## src/rtl/coco_cycle_capture_pkg.sv

```systemverilog
// Shared constants and types for the CoCo cartridge-bus capture front end
// and the cocofdc register logic behind it.
package coco_cycle_capture_pkg;

  // Register window decoded by SCS on the CoCo side
  localparam logic [15:0] CC_REG_BASE = 16'hFF40;
  localparam logic [15:0] CC_REG_LAST = 16'hFF5F;

  // Event field widths
  localparam int unsigned CC_ADDR_BITS  = 5;
  localparam int unsigned CC_DATA_W     = 8;
  localparam int unsigned CC_BUS_ADDR_W = 16;

  // Capture FSM states
  typedef enum logic [1:0] {
    ST_IDLE   = 2'd0,
    ST_HIGH   = 2'd1,
    ST_COMMIT = 2'd2
  } cc_state_e;

  // One sample of the CoCo pins, carried together through the synchroniser
  typedef struct packed {
    logic                     e;
    logic                     scs_n;
    logic                     rw;
    logic [CC_BUS_ADDR_W-1:0] addr;
    logic [CC_DATA_W-1:0]     data;
  } cc_pins_t;

  // Event word width: {rw, addr, data}
  function automatic int unsigned cc_evt_width(input int unsigned addr_bits);
    return addr_bits + 1 + CC_DATA_W;
  endfunction

endpackage

```

## src/rtl/coco_cycle_capture_if.sv

```systemverilog
// CoCo bus pins plus the event-queue consumer side of coco_cycle_capture.
interface coco_cycle_capture_if
  import coco_cycle_capture_pkg::*;
#(
  parameter int unsigned ADDR_BITS = CC_ADDR_BITS,
  parameter int unsigned DEPTH     = 4
);
  localparam int unsigned CW = $clog2(DEPTH) + 1;

  logic                     c_eclk;
  logic                     c_scs_n;
  logic                     c_rw;
  logic [CC_BUS_ADDR_W-1:0] c_addrbus;
  logic [CC_DATA_W-1:0]     c_databus_in;
  logic                     c_power;
  logic                     pop;
  logic                     ovf_clr;
  logic                     evt_valid;
  logic                     evt_rw;
  logic [ADDR_BITS-1:0]     evt_addr;
  logic [CC_DATA_W-1:0]     evt_data;
  logic [CW-1:0]            evt_count;
  logic                     overflow;
  logic [7:0]               drop_count;
  logic                     intr;

  modport master (
    output c_eclk, c_scs_n, c_rw, c_addrbus, c_databus_in, c_power, pop, ovf_clr,
    input  evt_valid, evt_rw, evt_addr, evt_data, evt_count, overflow, drop_count, intr
  );

  modport slave (
    input  c_eclk, c_scs_n, c_rw, c_addrbus, c_databus_in, c_power, pop, ovf_clr,
    output evt_valid, evt_rw, evt_addr, evt_data, evt_count, overflow, drop_count, intr
  );

endinterface

```

## src/rtl/coco_evt_fifo.sv

```systemverilog
// Generic synchronous FIFO with flush; head entry is presented combinationally.
module coco_evt_fifo
  import coco_cycle_capture_pkg::*;
#(
  parameter int unsigned DEPTH = 4,
  parameter int unsigned WIDTH = cc_evt_width(CC_ADDR_BITS)
) (
  input  logic                   clk,
  input  logic                   rst,
  input  logic                   flush,
  input  logic                   push,
  input  logic                   pop,
  input  logic [WIDTH-1:0]       din,
  output logic [WIDTH-1:0]       dout,
  output logic                   full,
  output logic                   empty,
  output logic [$clog2(DEPTH):0] count
);
  localparam int unsigned PW = $clog2(DEPTH);
  localparam int unsigned CW = PW + 1;

  logic [WIDTH-1:0] mem_q [DEPTH];
  logic [WIDTH-1:0] mem_d [DEPTH];
  logic [PW-1:0]    wr_ptr_q, wr_ptr_d;
  logic [PW-1:0]    rd_ptr_q, rd_ptr_d;
  logic [CW-1:0]    count_q, count_d;
  logic             do_push, do_pop;

  // Pointer/count update; pop only when non-empty, push when room or popping
  always_comb begin
    full     = (count_q == CW'(DEPTH));
    empty    = (count_q == '0);
    do_pop   = pop & ~empty;
    do_push  = push & (~full | do_pop);
    mem_d    = mem_q;
    wr_ptr_d = wr_ptr_q;
    rd_ptr_d = rd_ptr_q;
    count_d  = count_q;
    if (flush) begin
      wr_ptr_d = '0;
      rd_ptr_d = '0;
      count_d  = '0;
    end else begin
      if (do_push) begin
        mem_d[wr_ptr_q] = din;
        wr_ptr_d        = wr_ptr_q + 1'b1;
      end
      if (do_pop) begin
        rd_ptr_d = rd_ptr_q + 1'b1;
      end
      case ({do_push, do_pop})
        2'b10:   count_d = count_q + 1'b1;
        2'b01:   count_d = count_q - 1'b1;
        default: count_d = count_q;
      endcase
    end
    dout  = mem_q[rd_ptr_q];
    count = count_q;
  end

  // Storage and pointer registers
  always_ff @(posedge clk) begin
    if (rst) begin
      for (int unsigned i = 0; i < DEPTH; i++) begin
        mem_q[i] <= '0;
      end
      wr_ptr_q <= '0;
      rd_ptr_q <= '0;
      count_q  <= '0;
    end else begin
      mem_q    <= mem_d;
      wr_ptr_q <= wr_ptr_d;
      rd_ptr_q <= rd_ptr_d;
      count_q  <= count_d;
    end
  end

endmodule

```

## src/rtl/coco_cycle_capture.sv

```systemverilog
// CoCo cartridge-bus capture: synchronise pins, filter E, turn each
// SCS-qualified register access into one queued event for the FDC core.
module coco_cycle_capture
  import coco_cycle_capture_pkg::*;
#(
  parameter int unsigned ADDR_BITS   = CC_ADDR_BITS,
  parameter int unsigned DEPTH       = 4,
  parameter int unsigned SYNC_STAGES = 2,
  parameter int unsigned MIN_HIGH    = 8
) (
  input  logic                 clock_50,
  input  logic                 reset,
  coco_cycle_capture_if.slave  bus
);
  localparam int unsigned EW = cc_evt_width(ADDR_BITS);
  localparam int unsigned HW = $clog2(MIN_HIGH + 1);
  localparam int unsigned CW = $clog2(DEPTH) + 1;

  cc_pins_t sync_q [SYNC_STAGES];
  cc_pins_t sync_d [SYNC_STAGES];
  logic     e_s, scs_s, rw_s;
  logic [CC_BUS_ADDR_W-1:0] addr_s;
  logic [CC_DATA_W-1:0]     data_s;
  logic     unused_addr_hi;

  cc_state_e            state_q, state_d;
  logic [HW-1:0]        hi_cnt_q, hi_cnt_d;
  logic                 hold_sel_q, hold_sel_d;
  logic                 hold_rw_q, hold_rw_d;
  logic [ADDR_BITS-1:0] hold_addr_q, hold_addr_d;
  logic [CC_DATA_W-1:0] hold_data_q, hold_data_d;
  logic                 push;
  logic [CC_DATA_W-1:0] push_data;
  logic [EW-1:0]        fifo_din, fifo_dout;
  logic                 fifo_full, fifo_empty;
  logic [CW-1:0]        fifo_count;
  logic                 drop;
  logic                 overflow_q, overflow_d;
  logic [7:0]           drop_cnt_q, drop_cnt_d;

  // Synchroniser chain: all pins travel together so they stay skew-aligned
  always_comb begin
    sync_d[0] = '{e: bus.c_eclk, scs_n: bus.c_scs_n, rw: bus.c_rw,
                  addr: bus.c_addrbus, data: bus.c_databus_in};
    for (int unsigned i = 1; i < SYNC_STAGES; i++) begin
      sync_d[i] = sync_q[i-1];
    end
    e_s            = sync_q[SYNC_STAGES-1].e;
    scs_s          = ~sync_q[SYNC_STAGES-1].scs_n;
    rw_s           = sync_q[SYNC_STAGES-1].rw;
    addr_s         = sync_q[SYNC_STAGES-1].addr;
    data_s         = sync_q[SYNC_STAGES-1].data;
    unused_addr_hi = ^addr_s[CC_BUS_ADDR_W-1:ADDR_BITS];
  end

  // Synchroniser registers
  always_ff @(posedge clock_50) begin
    if (reset) begin
      for (int unsigned i = 0; i < SYNC_STAGES; i++) begin
        sync_q[i] <= '0;
      end
    end else begin
      for (int unsigned i = 0; i < SYNC_STAGES; i++) begin
        sync_q[i] <= sync_d[i];
      end
    end
  end

  // Capture FSM: qualify the E-high width, keep the latest SCS snapshot, commit on the fall
  always_comb begin
    state_d     = state_q;
    hi_cnt_d    = hi_cnt_q;
    hold_sel_d  = hold_sel_q;
    hold_rw_d   = hold_rw_q;
    hold_addr_d = hold_addr_q;
    hold_data_d = hold_data_q;
    push        = 1'b0;
    if (!bus.c_power) begin
      state_d    = ST_IDLE;
      hold_sel_d = 1'b0;
    end else begin
      case (state_q)
        ST_IDLE: begin
          if (e_s) begin
            state_d  = ST_HIGH;
            hi_cnt_d = '0;
          end
        end
        ST_HIGH: begin
          if (e_s) begin
            if (hi_cnt_q < HW'(MIN_HIGH)) begin
              hi_cnt_d = hi_cnt_q + 1'b1;
            end
            if (scs_s) begin
              hold_rw_d   = rw_s;
              hold_addr_d = addr_s[ADDR_BITS-1:0];
              hold_data_d = data_s;
              hold_sel_d  = 1'b1;
            end
          end else begin
            if ((hi_cnt_q >= HW'(MIN_HIGH)) && hold_sel_q) begin
              state_d = ST_COMMIT;
            end else begin
              state_d = ST_IDLE;
            end
            hold_sel_d = 1'b0;
          end
        end
        ST_COMMIT: begin
          push    = 1'b1;
          state_d = ST_IDLE;
        end
        default: state_d = ST_IDLE;
      endcase
    end
  end

  // FSM and hold registers
  always_ff @(posedge clock_50) begin
    if (reset) begin
      state_q     <= ST_IDLE;
      hi_cnt_q    <= '0;
      hold_sel_q  <= 1'b0;
      hold_rw_q   <= 1'b0;
      hold_addr_q <= '0;
      hold_data_q <= '0;
    end else begin
      state_q     <= state_d;
      hi_cnt_q    <= hi_cnt_d;
      hold_sel_q  <= hold_sel_d;
      hold_rw_q   <= hold_rw_d;
      hold_addr_q <= hold_addr_d;
      hold_data_q <= hold_data_d;
    end
  end

  // Event word; reads carry no data
  always_comb begin
    push_data = hold_rw_q ? '0 : hold_data_q;
    fifo_din  = {hold_rw_q, hold_addr_q, push_data};
  end

  coco_evt_fifo #(
    .DEPTH (DEPTH),
    .WIDTH (EW)
  ) u_fifo (
    .clk   (clock_50),
    .rst   (reset),
    .flush (~bus.c_power),
    .push  (push),
    .pop   (bus.pop),
    .din   (fifo_din),
    .dout  (fifo_dout),
    .full  (fifo_full),
    .empty (fifo_empty),
    .count (fifo_count)
  );

  // Drop accounting; a drop in the same cycle as a clear restarts the count at 1
  always_comb begin
    drop       = push & fifo_full & ~bus.pop;
    overflow_d = overflow_q;
    drop_cnt_d = drop_cnt_q;
    if (drop) begin
      overflow_d = 1'b1;
      if (bus.ovf_clr) begin
        drop_cnt_d = 8'd1;
      end else if (drop_cnt_q != 8'hFF) begin
        drop_cnt_d = drop_cnt_q + 8'd1;
      end
    end else if (bus.ovf_clr) begin
      overflow_d = 1'b0;
      drop_cnt_d = '0;
    end
  end

  // Overflow status registers
  always_ff @(posedge clock_50) begin
    if (reset) begin
      overflow_q <= 1'b0;
      drop_cnt_q <= '0;
    end else begin
      overflow_q <= overflow_d;
      drop_cnt_q <= drop_cnt_d;
    end
  end

  // Consumer-side outputs
  always_comb begin
    bus.evt_valid  = ~fifo_empty;
    bus.evt_rw     = fifo_dout[EW-1];
    bus.evt_addr   = fifo_dout[EW-2 -: ADDR_BITS];
    bus.evt_data   = fifo_dout[CC_DATA_W-1:0];
    bus.evt_count  = fifo_count;
    bus.overflow   = overflow_q;
    bus.drop_count = drop_cnt_q;
    bus.intr       = ~fifo_empty | overflow_q;
  end

endmodule

```

## src/flat_wrapper.sv

```systemverilog
// flat-port wrapper written by rule: the top's interface ports become plain ports
module coco_cycle_capture_flat import coco_cycle_capture_pkg::*;
#(
  parameter int unsigned ADDR_BITS   = CC_ADDR_BITS,
  parameter int unsigned DEPTH       = 4,
  parameter int unsigned SYNC_STAGES = 2,
  parameter int unsigned MIN_HIGH    = 8
)
  (clock_50, reset, bus_c_eclk, bus_c_scs_n, bus_c_rw, bus_c_addrbus, bus_c_databus_in, bus_c_power, bus_pop, bus_ovf_clr, bus_evt_valid, bus_evt_rw, bus_evt_addr, bus_evt_data, bus_evt_count, bus_overflow, bus_drop_count, bus_intr);
  coco_cycle_capture_if #(.ADDR_BITS(ADDR_BITS), .DEPTH(DEPTH)) bus_i ();
  input  logic clock_50;
  input  logic reset;
  input wire logic [$bits(bus_i.c_eclk)-1:0] bus_c_eclk;
  input wire logic [$bits(bus_i.c_scs_n)-1:0] bus_c_scs_n;
  input wire logic [$bits(bus_i.c_rw)-1:0] bus_c_rw;
  input wire logic [$bits(bus_i.c_addrbus)-1:0] bus_c_addrbus;
  input wire logic [$bits(bus_i.c_databus_in)-1:0] bus_c_databus_in;
  input wire logic [$bits(bus_i.c_power)-1:0] bus_c_power;
  input wire logic [$bits(bus_i.pop)-1:0] bus_pop;
  input wire logic [$bits(bus_i.ovf_clr)-1:0] bus_ovf_clr;
  output wire logic [$bits(bus_i.evt_valid)-1:0] bus_evt_valid;
  output wire logic [$bits(bus_i.evt_rw)-1:0] bus_evt_rw;
  output wire logic [$bits(bus_i.evt_addr)-1:0] bus_evt_addr;
  output wire logic [$bits(bus_i.evt_data)-1:0] bus_evt_data;
  output wire logic [$bits(bus_i.evt_count)-1:0] bus_evt_count;
  output wire logic [$bits(bus_i.overflow)-1:0] bus_overflow;
  output wire logic [$bits(bus_i.drop_count)-1:0] bus_drop_count;
  output wire logic [$bits(bus_i.intr)-1:0] bus_intr;
  assign bus_i.c_eclk = bus_c_eclk;
  assign bus_i.c_scs_n = bus_c_scs_n;
  assign bus_i.c_rw = bus_c_rw;
  assign bus_i.c_addrbus = bus_c_addrbus;
  assign bus_i.c_databus_in = bus_c_databus_in;
  assign bus_i.c_power = bus_c_power;
  assign bus_i.pop = bus_pop;
  assign bus_i.ovf_clr = bus_ovf_clr;
  assign bus_evt_valid = bus_i.evt_valid;
  assign bus_evt_rw = bus_i.evt_rw;
  assign bus_evt_addr = bus_i.evt_addr;
  assign bus_evt_data = bus_i.evt_data;
  assign bus_evt_count = bus_i.evt_count;
  assign bus_overflow = bus_i.overflow;
  assign bus_drop_count = bus_i.drop_count;
  assign bus_intr = bus_i.intr;
  coco_cycle_capture #(.ADDR_BITS(ADDR_BITS), .DEPTH(DEPTH), .SYNC_STAGES(SYNC_STAGES), .MIN_HIGH(MIN_HIGH)) u_core (.clock_50(clock_50), .reset(reset), .bus(bus_i));
endmodule
```

## config.mk

```make
export PLATFORM = asap7
export DESIGN_NAME = coco_cycle_capture_flat
export DESIGN_NICKNAME = d
export VERILOG_FILES = /design/src/rtl/coco_cycle_capture_pkg.sv /design/src/rtl/coco_cycle_capture_if.sv /design/src/rtl/coco_evt_fifo.sv /design/src/rtl/coco_cycle_capture.sv /design/src/flat_wrapper.sv
export SDC_FILE = /design/constraint.sdc
export NUM_CORES = 1
export LEC_CHECK = 0
export BUFFER_PORTS_ARGS = -buffer_cell BUFx2_ASAP7_75t_R
export CAP_MARGIN = 20
export CORE_MARGIN = 1.5
export CORE_UTILIZATION = 55
export CORNER = TC
export CTS_CLUSTER_SIZE = 24
export DETAILED_ROUTE_END_ITERATION = 12
export GPL_ROUTABILITY_DRIVEN = 0
export PLACE_DENSITY = 0.87
export SLEW_MARGIN = 10
export SYNTH_ARGS = -nofsm -noshare
export SYNTH_HDL_FRONTEND = slang
export SYNTH_SLANG_ARGS = --single-unit
```

## constraint.sdc

```tcl
# times in ps, capacitances in fF
create_clock -name clock_50 -period 300 [get_ports clock_50]
set_input_delay 30 -clock clock_50 [delete_from_list [all_inputs] [get_ports clock_50]]
set_output_delay 30 -clock clock_50 [all_outputs]
set_load 1 [all_outputs]
```

==> run summary, run 1 <==
* **startpoint types** flip-flop
* **wire length of the first global-routing pass** 2130 µm
* **TritonCTS clock tree** built
* **kind of critical path** flip-flop to output pin
* **transition time of the tightest slew-check pin** 121 ps
* **Cell Pwr Density** 11400 nW/µm²
* **standard cell core area** 137 µm²
* **row cnt** 43
* **Lkg Pwr** 0.0907 µW
* **violations in the final reports** setup timing
* **max-capacitance violation count** 0
* **synthesis-to-finish area growth** 18.0%
* **worst setup skew after layout** 5.54 ps
* **worst-case headroom to the max-slew limit** 62.2%
* **number of storage elements in the synthesis netlist** 125
* **setup repair after global routing missed its margin** true
* **vias in the first global route** 4936
* **violation count after the first detailed-routing iteration** 107
* **final worst-path setup slack** -5.45 ps
* **M4 global-route usage** 2.63%
* **launch instance of the worst min-delay path** bus_pop
* **critical register-to-register path startpoint** u_core.u_fifo.count[2]$_SDFFE_PP0P_
* **R2R cell count** 5
* **number of iterations in the first detailed-routing pass** 4
* **synthesized netlist net count** 619
* **gr busiest metal** M2
* **largest vdd supply drop** 4.51 mV
* **largest net degree at the start of global routing** 46
* **final period demand of the worst path** 305 ps
* **worst-skew pair later-pin latency** 83 ps
* **routed wirelength normalized by instance count** 1.60 µm
* **CTS buffer count** 17
* **fraction of final layout cells sized beyond drive strength 1** 33.8%
* **R2R setup slack** 24 ps
* **vias per std cell** 6.59
* **clock sink count** 125
* **maximum fanout encountered on the critical timing path** 30
* **M2 demand-to-capacity share in global routing** 15.1%
* **Avg Inst Size Synth** 0.132 µm²
* **portion of the post-synthesis area used by sequential elements** 47.1%
* **number of antenna diodes** 0
* **fin nets** 721
* **global routing usage on M3** 14.9%
* **instance count of the mapped netlist** 587
* **result of the run** finished, violations left
* **hold path cells** 4
* **remaining antenna violation count** 0
* **final hold vios** 0
* **mapped cell area** 77.3 µm²
* **post-layout total power** 1040 µW
* **count of pins over their slew limit** 0
* **total number of yosys warnings** 1
* **share of the cycle needed by the critical path after routing** 102%
* **vias after detailed routing** 5191
* **leading cell type in the layout, fill and taps excluded** DFFHQNx1_ASAP7_75t_R
* **destination of the worst hold path** u_core.u_fifo.rd_ptr_q[0]$_SDFFE_PP0P_
* **area enclosed by the die boundary** 221 µm²
* **initial core utilization** 56.3%
* **CP required** 270 ps
* **Boundary Pins** 60
* **global route total overflow** 0
* **reg-to-reg endpoint** u_core.bus.drop_count[3]$_SDFFE_PP0P_
* **number of buffers on the longest clock path** 2
* **maximum clock rate** 3270 MHz
* **sum of routed wire length over all layers** 1260 µm
* **critical path capture point type** output pin
* **height of the die** 14.9 µm
* **Total Routing Usage GR** 7.22%
* **Netlist cell types** 32
* **worst path arrival time** 275 ps
* **drt drc** 0
* **H-Tree Level Count** 4
* **hpwl dp** 847 µm
* **count of input and output buffers** 48
* **classification of the worst-slack hold path** input pin to flip-flop
* **Clk pin slew, worst setup/hold paths** 14 ps
* **Final setup viols** 13
* **placement-stage worst setup slack** 26.1 ps
* **Chip Width** 14.9 µm
* **commonest cells after routing, fill and taps aside** DFFHQNx1_ASAP7_75t_R, BUFx2_ASAP7_75t_R, INVx1_ASAP7_75t_R, NAND2x1_ASAP7_75t_R, OR3x1_ASAP7_75t_R
* **clock root buffer** BUFx4_ASAP7_75t_R
* **fillcell total** 684
sequential cells by signal, indices dropped and copies added, names as in the netlist:
register	count
u_core.u_fifo.mem_q	56
u_core.sync_q	32
u_core.bus.drop_count	8
u_core.hold_data_q	8
u_core.hold_addr_q	5
u_core.hi_cnt_q	4
u_core.u_fifo.count	3
u_core.state_q	2
u_core.u_fifo.rd_ptr_q	2
u_core.u_fifo.wr_ptr_q	2
u_core.bus.overflow	1
u_core.hold_rw_q	1
u_core.hold_sel_q	1
Yosys cell counts:
cell                  count  area [µm²]
AND2x2_ASAP7_75t_R       22        1.92
AND2x4_ASAP7_75t_R        1       0.146
AND3x1_ASAP7_75t_R       15        1.31
AND4x1_ASAP7_75t_R        4       0.408
AND5x1_ASAP7_75t_R        2       0.233
AO21x1_ASAP7_75t_R       45        3.94
AO221x1_ASAP7_75t_R       1       0.146
AO32x1_ASAP7_75t_R        1       0.117
AOI211x1_ASAP7_75t_R      1       0.175
AOI21x1_ASAP7_75t_R      14        1.63
BUFx2_ASAP7_75t_R        28        2.04
BUFx3_ASAP7_75t_R         5       0.437
BUFx4f_ASAP7_75t_R        2       0.233
BUFx6f_ASAP7_75t_R        2       0.292
DFFHQNx1_ASAP7_75t_R    125        36.5
INVx1_ASAP7_75t_R        76        3.32
NAND2x1_ASAP7_75t_R      49        4.29
NAND2x2_ASAP7_75t_R       1       0.146
NAND3x1_ASAP7_75t_R       1       0.160
NOR2x1_ASAP7_75t_R       37        3.24
NOR3x1_ASAP7_75t_R        1       0.160
OA211x2_ASAP7_75t_R      42        4.90
OA21x2_ASAP7_75t_R        6       0.612
OAI21x1_ASAP7_75t_R      35        4.08
OR2x2_ASAP7_75t_R         4       0.350
OR3x1_ASAP7_75t_R        48        4.20
OR4x1_ASAP7_75t_R         7       0.714
OR4x2_ASAP7_75t_R         3       0.350
OR5x1_ASAP7_75t_R         3       0.350
OR5x2_ASAP7_75t_R         1       0.131
XNOR2x1_ASAP7_75t_R       2       0.350
XNOR2x2_ASAP7_75t_R       3       0.481
per-layer routing:
metal,up-vias,wire (µm)
M7,-,0
M6,0,0
M5,0,30
M4,40,121
M3,272,646
M2,2716,466
M1,2163,-
power breakdown:
part           switching [µW]  leakage (µW)  internal [µW]  total, µW
clock                     198       0.00708            304        502
sequential               2.46        0.0276            501        503
combinational            17.2        0.0560           19.4       36.7
kinds of logic (layout without fill, tap and decap cells):
group	after synthesis	count (layout)	share of synthesized area (%)
XOR/XNOR	5	5	1.07
AO/OA/AOI/OAI	145	145	20.2
flip-flops	125	125	47.1
AND/OR/NAND/NOR	199	199	23.4
buffers and inverters	113	228	8.18
worst max path at each step:
stage / end / slack [ps] / depth (start not counted) / start
after floorplan: u_core.u_fifo.mem_q[46]$_SDFFE_PP0P_ / 21 / 7 / u_core.state_q[1]$_SDFFE_PP0P_
after global placement: u_core.bus.drop_count[3]$_SDFFE_PP0P_ / 29 / 6 / bus_pop
after detailed placement: u_core.bus.drop_count[3]$_SDFFE_PP0P_ / 26 / 6 / bus_pop
after CTS: bus_evt_data[5] / -4 / 5 / u_core.u_fifo.rd_ptr_q[0]$_SDFFE_PP0P_
after global routing: bus_evt_data[6] / -14 / 5 / u_core.u_fifo.rd_ptr_q[0]$_SDFFE_PP0P_
final: bus_evt_data[7] / -5 / 5 / u_core.u_fifo.rd_ptr_q[0]$_SDFFE_PP0P_
area by class of cell:
class | count | area (µm²) | area share (%)
sequential | 125 | 36.5 | 40.0
multi-input combinational | 349 | 34.5 | 37.9
inverter | 76 | 3.34 | 3.66
timing repair buffer | 120 | 9.35 | 10.2
tap | 86 | 2.51 | 2.75
clock buffer | 24 | 4.36 | 4.78
clock inverter | 8 | 0.642 | 0.703
critical path, cell delays in order (launching register included):
cell and delay (ps):
DFFHQNx2_ASAP7_75t_R 61, BUFx10_ASAP7_75t_R 33, NAND2x1_ASAP7_75t_R 13, OA211x2_ASAP7_75t_R 36, AO21x1_ASAP7_75t_R 22, BUFx2_ASAP7_75t_R 19
through the flow:
stage	area [µm²]	instances	TNS [ps]	utilization (%)	hold WS (ps)
4_1_cts	91.2	788	-37.5	66.4	1.29
3_5_place_dp	82.2	705	0	59.9	48.5
3_3_place_gp	82.2	705	0	59.9	48.2
5_1_grt	91.2	788	-164	66.4	0.320
6_report	91.2	788	-36.2	66.4	3.30
2_1_floorplan	77.3	587	0	-	25.7
timing repair:
action / CTS / global route
endpoints found under the hold margin: 21 / 0
resized for setup: 10 / 0
hold buffers: 51 / 0
setup buffers: 0 / 0
setup endpoints to repair: 14 / 14
No activity file was read; power rests on OpenSTA's default activity.
==> run 2: changes to the inputs <==
--- a/config.mk
+++ b/config.mk
@@ -10,6 +10,7 @@
 export CORE_MARGIN = 1.5
 export CORE_UTILIZATION = 55
 export CORNER = TC
+export CTS_BUF_LIST = BUFx16f_ASAP7_75t_R
 export CTS_CLUSTER_SIZE = 24
 export DETAILED_ROUTE_END_ITERATION = 12
 export GPL_ROUTABILITY_DRIVEN = 0
==> run 2 against run 1 <==
Net effect: critical path type unchanged; sequential cell count unchanged; clock skew increased by 0.24 ps; the flow now finishes without violations; clock-buffer cell count decreased by 7.
==> run summary, run 2 (synthesized netlist as in run 1, its figures left out) <==
* **Routed M4 length** 112 µm, -7.4%
* **Crit-path slowest cell** DFFHQNx2_ASAP7_75t_R
* **chain of cells forming the critical path** BUFx4 -> NAND2x1 -> OA211x2 -> AO21x1 -> BUFx2
* **Hold Slack** 1.84 ps, -1.46 ps
* **drt drc** 0, unchanged
* **vias after detailed routing** 4990, -3.9%
* **largest registers** u_core.u_fifo.mem_q: 56 flops, u_core.sync_q: 32 flops
* **final period demand of the worst path** 298 ps, -7.36 ps
* **R2R cell count** 5, unchanged
* **placement-stage worst setup slack** 26.1 ps, unchanged
* **Post-CTS Setup Repair Bufs** 0, unchanged
* **critical path capture point type** output pin
* **Routed M3 length** 627 µm, -2.9%
* **hold path cells** 3, -1
* **largest vdd supply drop** 6.44 mV, +43%
* **commonest cells after routing, fill and taps aside** DFFHQNx1_ASAP7_75t_R, INVx1_ASAP7_75t_R, BUFx2_ASAP7_75t_R, NAND2x1_ASAP7_75t_R, OR3x1_ASAP7_75t_R
* **fillcell total** 656, -4.1%
* **post-layout total power** 1170 µW, +12%
* **clock sink count** 125, unchanged
* **sum of buffers and inverters on the critical path** 2, unchanged
* **classification of the worst-slack hold path** input pin to flip-flop
* **number of buffers on the longest clock path** 2, unchanged
* **Total Negative Setup Slacks** 0 ps, +36.2 ps
* **count of input and output buffers** 48, unchanged
* **Lkg Pwr** 0.0899 µW, -0.84%
* **max-capacitance violation count** 0, unchanged
* **clock root buffer** BUFx16f_ASAP7_75t_R
* **maximum fanout encountered on the critical timing path** 30, unchanged
* **hpwl dp** 847 µm, unchanged
* **startpoint types** flip-flop
* **row cnt** 43, unchanged
* **worst path arrival time** 268 ps, -7 ps
* **number of iterations in the first detailed-routing pass** 4, unchanged
* **global route total overflow** 0, unchanged
* **worst-skew pair later-pin latency** 59 ps, -24 ps
* **fin nets** 687, -4.7%
* **longest individual stage delay on the worst path** 55 ps, -6 ps
* **number of antenna diodes** 0, unchanged
* **remaining antenna violation count** 0, unchanged
* **kind of critical path** flip-flop to output pin
* **Total Routing Usage GR** 7.14%, -0.074 points
* **final hold vios** 0, unchanged
* **routed wirelength normalized by instance count** 1.66 µm, +3.3%
* **M2 wire length** 476 µm, +2.1%
* **logic depth of the worst path, buffers included** 5, unchanged
* **TritonCTS clock tree** built
* **vias in the first global route** 4732, -4.1%
* **largest register by flop count** u_core.u_fifo.mem_q
* **final worst-path setup slack** 1.91 ps, +7.36 ps
* **height of the die** 14.9 µm, unchanged
* **flip-flop count of the largest register, all copies and words added** 56, unchanged
* **initial core utilization** 56.3%, unchanged
* **Post-Place Cells** 705, unchanged
* **setup repair after global routing missed its margin** true
* **standard cell core area** 137 µm², unchanged
* **Cell Pwr Density** 13000 nW/µm², +13%
* **CP required** 270 ps, about the same
* **wire length of the first global-routing pass** 2100 µm, -1.3%
* **largest delay contributor family on the critical path** buffers and inverters
* **synthesis-to-finish area growth** 16.4%
* **transition time of the tightest slew-check pin** 124 ps, +2.77 ps
* **result of the run** completed
* **leading cell type in the layout, fill and taps excluded** DFFHQNx1_ASAP7_75t_R
* **post-layout instance count excluding filler cells** 754, -4.3%
* **vias per std cell** 6.62, +0.46%
* **Chip Width** 14.9 µm, unchanged
* **maximum clock rate** 3350 MHz, +2.5%
* **violation count after the first detailed-routing iteration** 125, +17%
* **area enclosed by the die boundary** 221 µm², unchanged
* **worst setup skew after layout** 5.78 ps, +0.238 ps
* **sum of routed wire length over all layers** 1250 µm, -1.2%
* **worst-case headroom to the max-slew limit** 61.3%, -0.86 points
* **CTS buffer count** 17, unchanged
* **largest net degree at the start of global routing** 46, unchanged
* **count of pins over their slew limit** 0, unchanged
* **Boundary Pins** 60, unchanged
* **Clk pin slew, worst setup/hold paths** 11 ps, -3 ps
* **Final setup viols** 0, -13
* **share of the cycle needed by the critical path after routing** 99.4%, -2.5 points
* **fraction of final layout cells sized beyond drive strength 1** 30.1%, -3.7 points
* **H-Tree Level Count** 4, unchanged
run 2: cell count changes in the layout (fill, tap and decap cells not counted):
cell,delta
BUFx2_ASAP7_75t_R,-36
BUFx10_ASAP7_75t_R,-21
BUFx16f_ASAP7_75t_R,+17
INVx2_ASAP7_75t_R,+5
BUFx4f_ASAP7_75t_R,-2
INVx1_ASAP7_75t_R,+2
BUFx4_ASAP7_75t_R,+1
run 2: through the flow:
step | utilization (%) | cell area [µm²]
4_1_cts | 65.5 | 89.9
5_1_grt | 65.5 | 90.0
2_1_floorplan | - | 77.3
6_report | 65.5 | 90.0
3_3_place_gp | 59.9 | 82.2
3_5_place_dp | 59.9 | 82.2
run 2: metal layers:
metal  up-vias  share of wire (%)  track usage (%)
M1        2094                  -                -
M2        2604                 38             15.3
M3         250                 50             14.4
M4          42                9.0             2.72
M5           0                2.6             2.38
M6           0                  0                0
M7           -                  0                0
run 2: where the power goes:
group | switching [µW] | total, µW | internal (µW)
clock network | 229 | 630 | 401
logic | 15.5 | 29.6 | 14.0
registers | 2.46 | 506 | 504
run 2: what timing repair did:
action | in CTS | in global routing
hold buffers | 17 | 0
gates resized for setup | 0 | 3
endpoints found under the setup margin | 0 | 11
endpoints found under the hold margin | 17 | 0
run 2: final timing paths:
path	endpoint	start	slack (ps)
max reg2reg	u_core.bus.drop_count[3]$_SDFFE_PP0P_	u_core.u_fifo.count[2]$_SDFFE_PP0P_	26
max	bus_evt_data[6]	u_core.u_fifo.rd_ptr_q[0]$_SDFFE_PP0P_	2
min	u_core.bus.drop_count[7]$_SDFFE_PP0P_	bus_ovf_clr	2
min reg2reg	u_core.sync_q[0][39]$_SDFF_PP0_	u_core.sync_q[0][12]$_SDFF_PP0_	44
run 2: layout make-up:
type / instances / area [µm²] / area share (%)
Clock buffer: 17 / 5.45 / 6.06
Clock inverter: 15 / 1.02 / 1.13
Inverter: 76 / 3.34 / 3.71
Multi-Input combinational cell: 349 / 34.5 / 38.4
Sequential cell: 125 / 36.5 / 40.5
Tap cell: 86 / 2.51 / 2.79
Timing Repair Buffer: 86 / 6.66 / 7.40
run 2: worst register-to-register path: stages (launching register included):
cell                  delay (ps)
DFFHQNx1_ASAP7_75t_R          52
OR2x2_ASAP7_75t_R             31
OR5x1_ASAP7_75t_R             73
OR5x1_ASAP7_75t_R             65
XNOR2x1_ASAP7_75t_R           27
AND2x4_ASAP7_75t_R            20
